**config.mk**
```make
export PLATFORM = ihp-sg13g2
export DESIGN_NAME = demux2_stream
export DESIGN_NICKNAME = d
export VERILOG_FILES = /design/src/rtl/demux_pkg.sv /design/src/rtl/stream_slot.sv /design/src/rtl/demux2_stream.sv
export SDC_FILE = /design/constraint.sdc
export NUM_CORES = 1
export LEC_CHECK = 0
export BUFFER_PORTS_ARGS = -buffer_cell sg13g2_buf_2
export CAP_MARGIN = 5
export CORE_MARGIN = 22
export CORE_UTILIZATION = 40
export DETAILED_ROUTE_END_ITERATION = 10
export GPL_TIMING_DRIVEN = 1
export HOLD_SLACK_MARGIN = 0.15
export PLACE_DENSITY_LB_ADDON = 0.1
export SKIP_CTS_REPAIR_TIMING = 1
export SYNTH_ARGS = -nofsm -noshare
export SYNTH_HDL_FRONTEND = slang
export SYNTH_SLANG_ARGS = --single-unit
```
**constraint.sdc**
```tcl
create_clock -name clk -period 1.05 [get_ports clk]
set_input_delay 0.105 -clock clk [delete_from_list [all_inputs] [get_ports clk]]
set_output_delay 0.105 -clock clk [all_outputs]
set_load 0.1 [all_outputs]
```
**src/rtl/demux_pkg.sv**
```systemverilog
// demux_pkg: shared slot state encoding and in_sel destination codes
package demux_pkg;
  typedef enum logic {SLOT_EMPTY, SLOT_FULL} slot_state_t;
  localparam logic SEL_OUT0 = 1'b0;
  localparam logic SEL_OUT1 = 1'b1;
endpackage

```
**src/rtl/stream_slot.sv**
```systemverilog
// stream_slot: one-entry output register with full/empty FSM and drain counter
module stream_slot
  import demux_pkg::*;
#(
  parameter int WIDTH = 8,
  parameter int CNT_W = 8
) (
  input  logic             clk,
  input  logic             rst_n,
  input  logic             load,
  input  logic [WIDTH-1:0] load_data,
  input  logic             ready,
  output logic [WIDTH-1:0] data,
  output logic             valid,
  output logic [CNT_W-1:0] cnt
);
  slot_state_t state, state_nxt;
  logic drain;
  assign valid = state == SLOT_FULL;
  assign drain = valid && ready;
  // a load wins over a drain so drain+load keeps the slot full with the new word
  always_comb state_nxt = load ? SLOT_FULL : drain ? SLOT_EMPTY : state;
  always_ff @(posedge clk or negedge rst_n)
    if (!rst_n) begin
      state <= SLOT_EMPTY;
      data  <= '0;
      cnt   <= '0;
    end else begin
      state <= state_nxt;
      if (load) data <= load_data;
      if (drain) cnt <= cnt + CNT_W'(1);
    end
endmodule

```
**src/rtl/demux2_stream.sv**
```systemverilog
// demux2_stream: 1:2 stream demultiplexer steering each word to a per-output slot
module demux2_stream
  import demux_pkg::*;
#(
  parameter int WIDTH = 8,
  parameter int CNT_W = 8
) (
  input  logic             clk,
  input  logic             rst_n,
  input  logic [WIDTH-1:0] in_data,
  input  logic             in_sel,
  input  logic             in_valid,
  output logic             in_ready,
  output logic [WIDTH-1:0] out0_data,
  output logic             out0_valid,
  input  logic             out0_ready,
  output logic [WIDTH-1:0] out1_data,
  output logic             out1_valid,
  input  logic             out1_ready,
  output logic [CNT_W-1:0] cnt0,
  output logic [CNT_W-1:0] cnt1
);
  logic accept;
  // readiness follows only the addressed slot, so a stalled slot never blocks the other
  assign in_ready = (in_sel == SEL_OUT1) ? (!out1_valid || out1_ready)
                                         : (!out0_valid || out0_ready);
  assign accept = in_valid && in_ready;
  stream_slot #(.WIDTH(WIDTH), .CNT_W(CNT_W)) u_slot0 (
    .clk(clk), .rst_n(rst_n), .load(accept && in_sel == SEL_OUT0), .load_data(in_data),
    .ready(out0_ready), .data(out0_data), .valid(out0_valid), .cnt(cnt0)
  );
  stream_slot #(.WIDTH(WIDTH), .CNT_W(CNT_W)) u_slot1 (
    .clk(clk), .rst_n(rst_n), .load(accept && in_sel == SEL_OUT1), .load_data(in_data),
    .ready(out1_ready), .data(out1_data), .valid(out1_valid), .cnt(cnt1)
  );
endmodule
```
Yosys cells after proc, flatten, opt, wreduce, memory -nomap -nowiden
Index checks and enable logic that the tools add are counted.

storage, ports and cells
  input bits = 14
  register bits = 34
  output and inout port bits = 35

operators by class
  add/subtract/negate cells = 2
  reductions and logical operators = 11
  mux-type cells = 5
  bitwise operators = 1

operator list
  cell                                         count
  adder 8 x 1 -> 8 bit, second input constant  2
  logical AND 1 bit                            5
  two-way mux 1 bit                            5
  nonzero test 2 bit                           2
  zero test 1 bit                              2
  logical OR 1 bit                             2
  inverter 1 bit                               1

Logic depth before layout (Yosys ltp)
Gate-level depths: netlist of the first run.

  depth after elaboration = 6
  mapped depth = 4
  gate-level depth less buffers = 3

Modules after synthesis
Synthesis of the first run repeated with hierarchy kept, for this count alone.

second synthesis, totals
  cell total of the unflattened synthesis = 102
  area, all modules = 2,516.6 sq um

modules (own cells, without submodules)
  module         cells each  area each (sq um)  sequential area each (sq um)  instances
  stream_slot    48          1,224.7            832.8                         2
  demux2_stream  6           67.1               0.0                           1

Worst setup path before layout of the first run
OpenSTA, ideal clock, no wires.

  kind = reg-to-reg
  start = register u_slot0.state (netlist: u_slot0.valid)
  end = register u_slot0.cnt[7]
  required time = 914 ps
  data arrival time = 1,055 ps
  clock period less this slack = 1,191 ps
  stages on the path, launching flop included = 4
  setup time = 136 ps
  setup slack = -141 ps
  cell sequence = dfrbpq_1 > nand4_1 > nor3_1 > xor2_1

between the ends
  word-level cells in the longest chain between the ends = 1

RTL lines
  item                      RTL line           source
  start: declaration        stream_slot.sv:17  slot_state_t state, state_nxt;
  start signal: assignment  stream_slot.sv:29  state <= state_nxt;
  logical AND 1 bit         stream_slot.sv:20  assign drain = valid && ready;
  end signal: assignment    stream_slot.sv:31  if (drain) cnt <= cnt + CNT_W'(1);
  end: declaration          stream_slot.sv:15  output logic [CNT_W-1:0] cnt

No other way between the ends.
A chain may end at the register's enable or synchronous reset.

Final worst setup path of the first run
  start = input in_sel
  end = output in_ready

between the ends
  word-level cells in the longest chain between the ends = 1

RTL lines
  item                RTL line             source
  start: declaration  demux2_stream.sv:11  input logic in_sel,
  two-way mux 1 bit   demux2_stream.sv:25  assign in_ready = (in_sel == SEL_OUT1) ? (!out1_valid || out1_ready)
  end: declaration    demux2_stream.sv:13  output logic in_ready,

No other way between the ends.

==> results of run 1 <==
[area by class of cell]
class | count | area, um^2 | share of cell area, %
multi-input cells | 62 | 802 | 23.4
inverters | 2 | 10.9 | 0.318
clock buffers | 10 | 138 | 4.03
flip-flops and latches | 34 | 1680 | 49.1
clock inverters | 6 | 32.7 | 0.954
repair buffers | 72 | 758 | 22.2
[registers in the layout, summed over array words and instances, names as in the netlist]
signal,flops
u_slot0.cnt,8
u_slot0.data,8
u_slot0.valid,1
u_slot1.cnt,8
u_slot1.data,8
u_slot1.valid,1
[worst max path at each step]
stage | startpoint | endpoint | slack [ns]
final | in_sel | in_ready | 0.03
after global routing | in_sel | in_ready | 0.01
after CTS | u_slot1.valid | in_ready | 0.06
after detailed placement | u_slot1.valid | u_slot1.cnt[7] | 0.15
after global placement | u_slot1.valid | u_slot1.cnt[7] | 0.17
after floorplan | u_slot0.cnt[3] | u_slot0.cnt[7] | -0.01
[layer usage]
metal,global-route usage (%),part of all wire (%),up-vias
Metal1,-,-,535
Metal2,11.5,56,410
Metal3,7.12,44,4
Metal4,0,0.65,0
Metal5,0,0,-
[layout by cell type, fill, tap and decap left out, drive strengths merged]
| master | instances |
|---|---|
| xnor2 | 12 |
| and4 | 2 |
| nand2 | 9 |
| nand3b | 1 |
| nor2 | 2 |
| nor2b | 1 |
| nand3 | 6 |
| dlygate4sd3 | 16 |
| inv | 8 |
| dfrbpq | 34 |
| nor3 | 4 |
| xor2 | 4 |
| nand4 | 2 |
| buf | 66 |
| nand2b | 2 |
| mux2 | 17 |
[critical path, stage by stage]
cell and delay, ns:
dlygate4sd3_1 0.36, buf_2 0.09, mux2_1 0.14, buf_2 0.22
[power by group]
group	total (mW)	internal, mW	switching [mW]
registers	2.35	2.17	0.180
logic	1.61	0.361	1.25
clock network	0.653	0.341	0.311
total	4.61	2.87	1.74
[kinds of logic (layout without fill, tap and decap cells)]
logic type             Yosys count  count (layout)  share of synthesized area [%]
XOR/XNOR                        16              16                           9.30
buffers and inverters            4              90                           1.16
AND/OR/NAND/NOR                 29              29                           10.5
multiplexers                    17              17                           12.4
flip-flops                      34              34                           66.7
[stage by stage]
stage / power, mW / util [%]
2_1_floorplan: 3.58 / -
3_3_place_gp: 3.93 / 50.3
3_5_place_dp: 3.94 / 50.3
4_1_cts: 4.60 / 53.1
5_1_grt: 4.77 / 57.5
6_report: 4.61 / 57.5
==> metrics.md, run 1 <==
| Metric | Value |
|---|---|
| Top cell type's share of synthesized area | 66.7% |
| Metal3 wire length | 2080 um |
| Setup TNS | 0 ns |
| Die Span X | 123 um |
| Mapped Avg Cell Area | between 20 and 25 um^2 |
| Top FF cell, synth | dfrbpq_1 |
| Site Rows | 20 |
| Hold worst-path end | u_slot0.valid |
| CTS Buf Count | 9 |
| Sequential area share after synthesis | 66.7% |
| Die area | 15100 um^2 |
| Initial antenna violation count | 0 |
| CTS tree | built |
| Leak | roughly 180 nW |
| Core area | 5950 um^2 |
| Max Freq | 983 MHz |
| Cells after synthesis | 100 |
| DRC errors left | 0 |
| Post-route cell area | roughly 3400 um^2 |
| Worst Hold Depth | 3 |
| Max-cap violations | 0 |
| WP data required | 0.94 ns |
| Yosys reg bits | 34 |
| Vias post-DR | 949 |
| R2R Setup Slk | 0.16 ns |
| CP Capture Type | output port |
| Final setup viols | 0 |
| Pins over their fanout limit | 0 |
| Total GRT Usage | between 4 and 5% |
| Dpl cell area | 2990 um^2 |
| Nets | 195 |
| R2R cell count | 3 |
| Placed insts | 154 |
| HP Class | input pin to flip-flop |
| Synth area leaders | dfrbpq_1 (67%), mux2_1 (12%), xnor2_1 (7.0%) |
| Area Overhead vs Synth | 37.1% |
| Starting density of the core | 42.0% |
| Largest net degree at the start of global routing | 9 |
| Vias in the first global route | 1030 |
| Final WL | 4760 um |
| Pins Over Slew Limit | 0 |
| Setup crit start kind | input pin |
| CP Data Arrival Time | 0.91 ns |
| Global route overflow | 0 |
| Critical path class | input pin to output port |
| Power Dens Cells | 1350 nW/um^2 |
| First-pass GRT wire length | 7110 um |
| Share of cells above drive strength 1 | 36.6% |
| Fin. Hold Viols | 0 |
| Die H | 123 um |
| Diode count | 0 |
| Hpwl dp | 3640 um |
| Worst skew pair latency | 0.22 ns |
| H-Tree Depth | 3 |
| Critical R2R Launch | u_slot1.valid |
| Actual slew at the worst max-slew pin | 0.247 ns |
| Clk_skew | roughly 0.0047 ns |
| I/O pin cnt | 49 |
| Well Taps | 0 |
| Worst slack at placement | 0.155 ns |
| Largest area contributor in the netlist | dfrbpq_1 |
| Hold Startpoint | out0_ready |
| WL per Instance | 25.6 um |
| Period utilization | 96.8% |
| Post-Syn Area | 2500 um^2 |
| Hold_ws | 0.136 ns |
| Status | finished clean |
| Worst slew margin relative to its limit | 90.2% |
| Pre-Repair DR Iteration Count | 4 |
| Synth warnings | 1 |
| Final Non-Filler Cells | ~190 |
| Metal4 Wirelength | 31 um |
| Period minus WS final | 1.02 ns |
| Worst R2R End | u_slot1.cnt[7] |
| Clock transition at path regs | 0.04 ns |
| Routability cong. | 0.524 |
| VDD IR max | 7.37 mV |
| Yosys cell types | 15 |
| CTS Buffer Depth | 2 |
| Net Count, Synth | 114 |
| # port buffers | between 40 and 50 |
| DR vias/cell | 5.10 |
| ANT nets after route | 0 |
| CP max FO | 3 |
| Metal2 wire length | 2650 um |
| CTS root buf | buf_4 |
| RSZ-0062 raised after global routing | false |
| CTS sink cnt | 34 |
| DR iter-0 viols | 41 |
| Count leader, synth | dfrbpq_1 |
| Fillers | 331 |
| Fin worst setup slack | 0.0332 ns |
| Commonest cells in the netlist | dfrbpq_1 (34), mux2_1 (17), xnor2_1 (12), nand2_1 (9), nand3_1 (6) |
No activity file was read; power rests on OpenSTA's default activity.
==> inputs of run 2 (changes only) <==
--- a/config.mk
+++ b/config.mk
@@ -5,11 +5,11 @@
 export SDC_FILE = /design/constraint.sdc
 export NUM_CORES = 1
 export LEC_CHECK = 0
-export BUFFER_PORTS_ARGS = -buffer_cell sg13g2_buf_2
 export CAP_MARGIN = 5
 export CORE_MARGIN = 22
 export CORE_UTILIZATION = 40
 export DETAILED_ROUTE_END_ITERATION = 10
+export DONT_BUFFER_PORTS = 1
 export GPL_TIMING_DRIVEN = 1
 export HOLD_SLACK_MARGIN = 0.15
 export PLACE_DENSITY_LB_ADDON = 0.1
==> metrics.md, run 2 (same netlist as run 1, synthesis figures left out) <==
| Metric | Value |
|---|---|
| Status | finished with violations |
| Failing checks | fanout limit |
| Starting density of the core | 42.0% (unchanged) |
| Pint | 2.85 mW (-0.53%) |
| Fin worst setup slack | 0.110 ns (+0.0772 ns) |
| RSZ-0062 raised after global routing | false |
| DR iter-0 viols | 40 (-2.4%) |
| Max Freq | 1060 MHz (+8.2%) |
| Comb pwr share | 34.9% (about the same) |
| CP Data Arrival Time | 1.03 ns (+0.12 ns) |
| Vias post-DR | 944 (-0.53%) |
| Die Span X | 123 um (unchanged) |
| VDD IR max | 5.63 mV (-24%) |
| Site Rows | 20 (unchanged) |
| Nets | 180 (-7.7%) |
| Clock transition at path regs | 0.04 ns (about the same) |
| Worst Hold Depth | 3 (unchanged) |
| CTS root buf | buf_4 |
| P_sw | 1.74 mW (about the same) |
| Well Taps | 0 (unchanged) |
| First-pass GRT wire length | 6700 um (-5.7%) |
| ANT nets after route | 0 (unchanged) |
| Critical R2R Launch | u_slot0.valid |
| Pins over their fanout limit | 1 (+1) |
| Largest net degree at the start of global routing | 35 (+26) |
| Pre-Repair DR Iteration Count | 4 (unchanged) |
| Worst R2R End | u_slot0.data[7] |
| CTS Buf Count | 9 (unchanged) |
| Total GRT Usage | 4.20% (-0.32 points) |
| # port buffers | 0 (-100%) |
| WP data required | 1.14 ns (+0.20 ns) |
| Worst skew pair latency | 0.22 ns (about the same) |
| CTS Buffer Depth | 2 (unchanged) |
| CP max FO | 4 (+1) |
| Setup TNS | 0 ns (unchanged) |
| Diode count | 0 (unchanged) |
| Hold_ws | 0.141 ns (+0.00513 ns) |
| Power Dens Cells | 1370 nW/um^2 (+1.9%) |
| Global route overflow | 0 (unchanged) |
| Vias in the first global route | 964 (-6.4%) |
| I/O pin cnt | 49 (unchanged) |
| DRC errors left | 0 (unchanged) |
| CTS sink cnt | 34 (unchanged) |
| Final WL | 4730 um (-0.61%) |
| Share of cells above drive strength 1 | 31.2% (-5.4 points) |
| CP Capture Type | flip-flop |
| Metal3 wire length | 2080 um (about the same) |
| Sequential share of power | 51.1% (+0.2 points) |
| Period minus WS final | 0.940 ns (-0.0772 ns) |
| Critical path class | input pin to flip-flop |
| Pins Over Slew Limit | 0 (unchanged) |
| Max-cap violations | 0 (unchanged) |
| R2R cell count | 4 (+1) |
| Final setup viols | 0 (unchanged) |
| Clock power frac | 14.0% (-0.2 points) |
| Commonest non-fill, non-tap cell in the layout | buf_2 |
| WL per Instance | 27.8 um (+8.7%) |
| H-Tree Depth | 3 (unchanged) |
| Fin. Hold Viols | 0 (unchanged) |
| Setup crit start kind | input pin |
| R2R Setup Slk | 0.13 ns (-0.03 ns) |
| Most frequent cells in the layout | buf_2 (33), dfrbpq_1 (25), dlygate4sd3_1 (19), mux2_1 (17), xnor2_1 (12) |
| Metal2 wire length | 2610 um (-1.7%) |
| HP Class | input pin to flip-flop |
| Core area | 5950 um^2 (unchanged) |
| Hold Startpoint | out0_ready |
| Area Overhead vs Synth | 34.2% |
| CTS tree | built |
| Worst slack at placement | 0.122 ns (-0.0328 ns) |
| Worst slew margin relative to its limit | 82.6% (-7.5 points) |
| Hpwl dp | 3280 um (-9.8%) |
| Die H | 123 um (unchanged) |
| DR vias/cell | 5.55 (+8.8%) |
| Routability cong. | 0.521 (-0.63%) |
| Initial antenna violation count | 0 (unchanged) |
| Hold worst-path end | u_slot0.valid |
| Period utilization | 89.5% (-7.4 points) |
| Switching Share | 37.9% (+0.11 points) |
| Leak | 186 nW (+3.4%) |
| Die area | 15100 um^2 (unchanged) |
| Dpl cell area | 2830 um^2 (-5.4%) |
| Actual slew at the worst max-slew pin | 0.436 ns (+0.189 ns) |
| Post-route cell area | 3350 um^2 (-2.2%) |
| Metal4 Wirelength | 46 um (+48%) |
| Clk_skew | 0.00657 ns (+0.00186 ns) |
==> run 2: worst max path at each step <==
stage,start,to,slack (ns)
after global routing,u_slot0.valid,u_slot0.data[7],0.03
final,out0_ready,u_slot0.cnt[6],0.11
after global placement,u_slot0.valid,u_slot0.data[4],0.14
after detailed placement,u_slot0.valid,u_slot0.data[6],0.12
after CTS,u_slot0.valid,u_slot0.data[7],0.10
after floorplan,u_slot0.cnt[3],u_slot0.cnt[7],-0.01
==> run 2: through the flow <==
step	utilization [%]	power, mW	cells
floorplan	-	3.58	100
global placement	47.6	3.88	135
detailed placement	47.6	3.89	135
CTS	50.3	4.54	150
global route	56.3	4.74	170
finish	56.3	4.59	170
==> run 2: area by class of cell <==
class,count,area [um^2]
multi-input combinational,62,802
timing repair buffer,57,691
inverter,2,10.9
fill,319,2600
clock buffer,9,131
sequential,34,1680
clock inverter,6,32.7
==> run 2: per-layer routing <==
metal	track usage [%]	up-vias	share of wire (%)
Metal1	-	506	-
Metal2	10.3	428	55
Metal3	6.87	10	44
Metal4	0	0	0.97
Metal5	0	-	0
==> run 2: power by group through the flow <==
| stage | Sequential (mW) | Clock (mW) | Combinational (mW) |
|---|---|---|---|
| floorplan | 3.38 | 0 | 0.202 |
| global placement | 2.35 | 0 | 1.53 |
| detailed placement | 2.36 | 0 | 1.53 |
| CTS | 2.34 | 0.662 | 1.53 |
| global route | 2.38 | 0.715 | 1.65 |
| finish | 2.35 | 0.642 | 1.60 |
==> run 2: critical path, cell delays in order <==
cell           delay [ns]
dlygate4sd3_1        0.38
nand4_1              0.24
nor3_1               0.18
xor2_1               0.13
==> inputs of run 3 (changes only) <==
--- a/config.mk
+++ b/config.mk
@@ -5,9 +5,9 @@
 export SDC_FILE = /design/constraint.sdc
 export NUM_CORES = 1
 export LEC_CHECK = 0
-export CAP_MARGIN = 5
+export CAP_MARGIN = 20
 export CORE_MARGIN = 22
-export CORE_UTILIZATION = 40
+export CORE_UTILIZATION = 50
 export DETAILED_ROUTE_END_ITERATION = 10
 export DONT_BUFFER_PORTS = 1
 export GPL_TIMING_DRIVEN = 1
==> constraint.sdc (replaced) <==
create_clock -name clk -period 1.05 [get_ports clk]
set_input_delay 0.105 -clock clk [delete_from_list [all_inputs] [get_ports clk]]
set_output_delay 0.105 -clock clk [all_outputs]
set_load 0.02 [all_outputs]
==> metrics.md, run 3 (same netlist as run 1, synthesis figures left out) <==
| Metric | Value |
|---|---|
| Metal4 Wirelength | 0 um (-100%) |
| CTS Buffer Depth | 2 (unchanged) |
| CP Data Arrival Time | 1.10 ns (+0.07 ns) |
| Worst skew pair latency | 0.22 ns (about the same) |
| DR vias/cell | 5.84 (+5.2%) |
| Die H | 115 um (-6.8%) |
| Hold_ws | 0.263 ns (+0.122 ns) |
| Max Freq | 1000 MHz (-5.6%) |
| Power Dens Cells | 1160 nW/um^2 (-15%) |
| Fillers | 237 (-26%) |
| I/O pin cnt | 49 (unchanged) |
| Share of cells above drive strength 1 | 8.57% (-23 points) |
| Post-layout util | 62.6% (+6.3 points) |
| DR iter-0 viols | 16 (-60%) |
| Commonest non-fill, non-tap cell in the layout | dfrbpq_1 |
| Clk_skew | 0.00455 ns (-0.00202 ns) |
| Well Taps | 0 (unchanged) |
| Post-route cell area | 3010 um^2 (-10%) |
| Failing checks | fanout limit |
| Die area | 13100 um^2 (-13%) |
| CTS sink cnt | 34 (unchanged) |
| Dpl cell area | 2570 um^2 (-9.2%) |
| Hold Startpoint | in_valid |
| Setup crit start kind | input pin |
| Period utilization | 94.8% (+5.4 points) |
| Final WL | 4290 um (-9.3%) |
| H-Tree Depth | 3 (unchanged) |
| Most frequent cells in the layout | dfrbpq_1 (34), mux2_1 (17), dlygate4sd3_1 (14), xnor2_1 (12), buf_1 (10) |
| RSZ-0062 raised after global routing | false |
| Starting density of the core | 52.0% (+10 points) |
| Actual slew at the worst max-slew pin | 0.239 ns (-0.197 ns) |
| WP data required | 1.15 ns (about the same) |
| CTS root buf | buf_4 |
| CTS Buf Count | 9 (unchanged) |
| Pins Over Slew Limit | 0 (unchanged) |
| HP Class | input pin to flip-flop |
| Period minus WS final | 0.996 ns (+0.0562 ns) |
| Initial antenna violation count | 0 (unchanged) |
| Pre-Repair DR Iteration Count | 3 (-1) |
| CP max FO | 8 (+4) |
| Vias post-DR | 818 (-13%) |
| ANT nets after route | 0 (unchanged) |
| Core area | 4800 um^2 (-19%) |
| Pins over their fanout limit | 1 (unchanged) |
| Status | finished with violations |
| Critical Path Start | out0_ready |
| Routability cong. | 0.520 (about the same) |
| # port buffers | 0 (unchanged) |
| Power, Total | 3.50 mW (-24%) |
| Site Rows | 18 (-10%) |
| CTS tree | built |
| Metal3 wire length | 1910 um (-8.2%) |
| Max-cap violations | 0 (unchanged) |
| CP Capture Type | flip-flop |
| Critical path class | input pin to flip-flop |
| First-pass GRT wire length | 6230 um (-7.1%) |
| Vias in the first global route | 865 (-10%) |
| Final setup viols | 0 (unchanged) |
| Largest net degree at the start of global routing | 35 (unchanged) |
| Fin. Hold Viols | 0 (unchanged) |
| Setup TNS | 0 ns (unchanged) |
| Critical R2R Launch | u_slot1.valid |
| Nets | 150 (-17%) |
| Metal2 wire length | 2390 um (-8.5%) |
| Total GRT Usage | 4.89% (+0.69 points) |
| WL per Instance | 30.7 um (+10%) |
| Die Span X | 115 um (-6.8%) |
| DRC errors left | 0 (unchanged) |
| Area Overhead vs Synth | 20.4% |
| Clock transition at path regs | 0.04 ns (about the same) |
| Hpwl dp | 3160 um (-3.6%) |
| VDD IR max | 5.32 mV (-5.5%) |
| Global route overflow | 0 (unchanged) |
| Leak | 132 nW (-29%) |
| Worst slew margin relative to its limit | 90.5% (+7.8 points) |
| Diode count | 0 (unchanged) |
-- run 3: final timing paths --
path,depth (start not counted),slack [ns],end
max in group asynchronous,2,0.49,u_slot1.cnt[6]
max reg2reg,3,0.16,u_slot1.cnt[7]
min,4,0.26,u_slot1.data[3]
min in group asynchronous,2,0.53,u_slot1.data[7]
max,5,0.05,u_slot0.data[2]
min reg2reg,2,0.34,u_slot0.valid
-- run 3: layout make-up --
class	instances	area, um^2	area share, %
Multi-Input combinational cell	62	802	26.7
Inverter	2	10.9	0.362
Timing Repair Buffer	27	365	12.1
Sequential cell	34	1670	55.4
Clock inverter	6	32.7	1.09
Clock buffer	9	131	4.35
-- run 3: where the power goes --
group / switching (mW) / internal, mW
clock: 0.299 / 0.330
sequential: 0.224 / 2.14
combinational: 0.284 / 0.227
-- run 3: worst max-delay path, cell delays in order --
cell           delay [ns]
dlygate4sd3_1        0.41
nand2b_1             0.14
nand3b_1             0.08
buf_2                0.16
mux2_1               0.19
-- run 3: per-stage QoR --
step	setup slack [ns]	cells
3_5_place_dp	0.170	110
2_1_floorplan	0.176	100
6_report	0.0541	140
4_1_cts	0.145	125
5_1_grt	0.0104	140
3_3_place_gp	0.185	110
-- run 3: layer usage --
metal / vias to the layer above / global-route usage (%) / share of wire [%]
Metal5: - / 0 / 0
Metal4: 0 / 0 / 0
Metal3: 0 / 7.86 / 44
Metal2: 369 / 12.3 / 56
Metal1: 449 / - / -
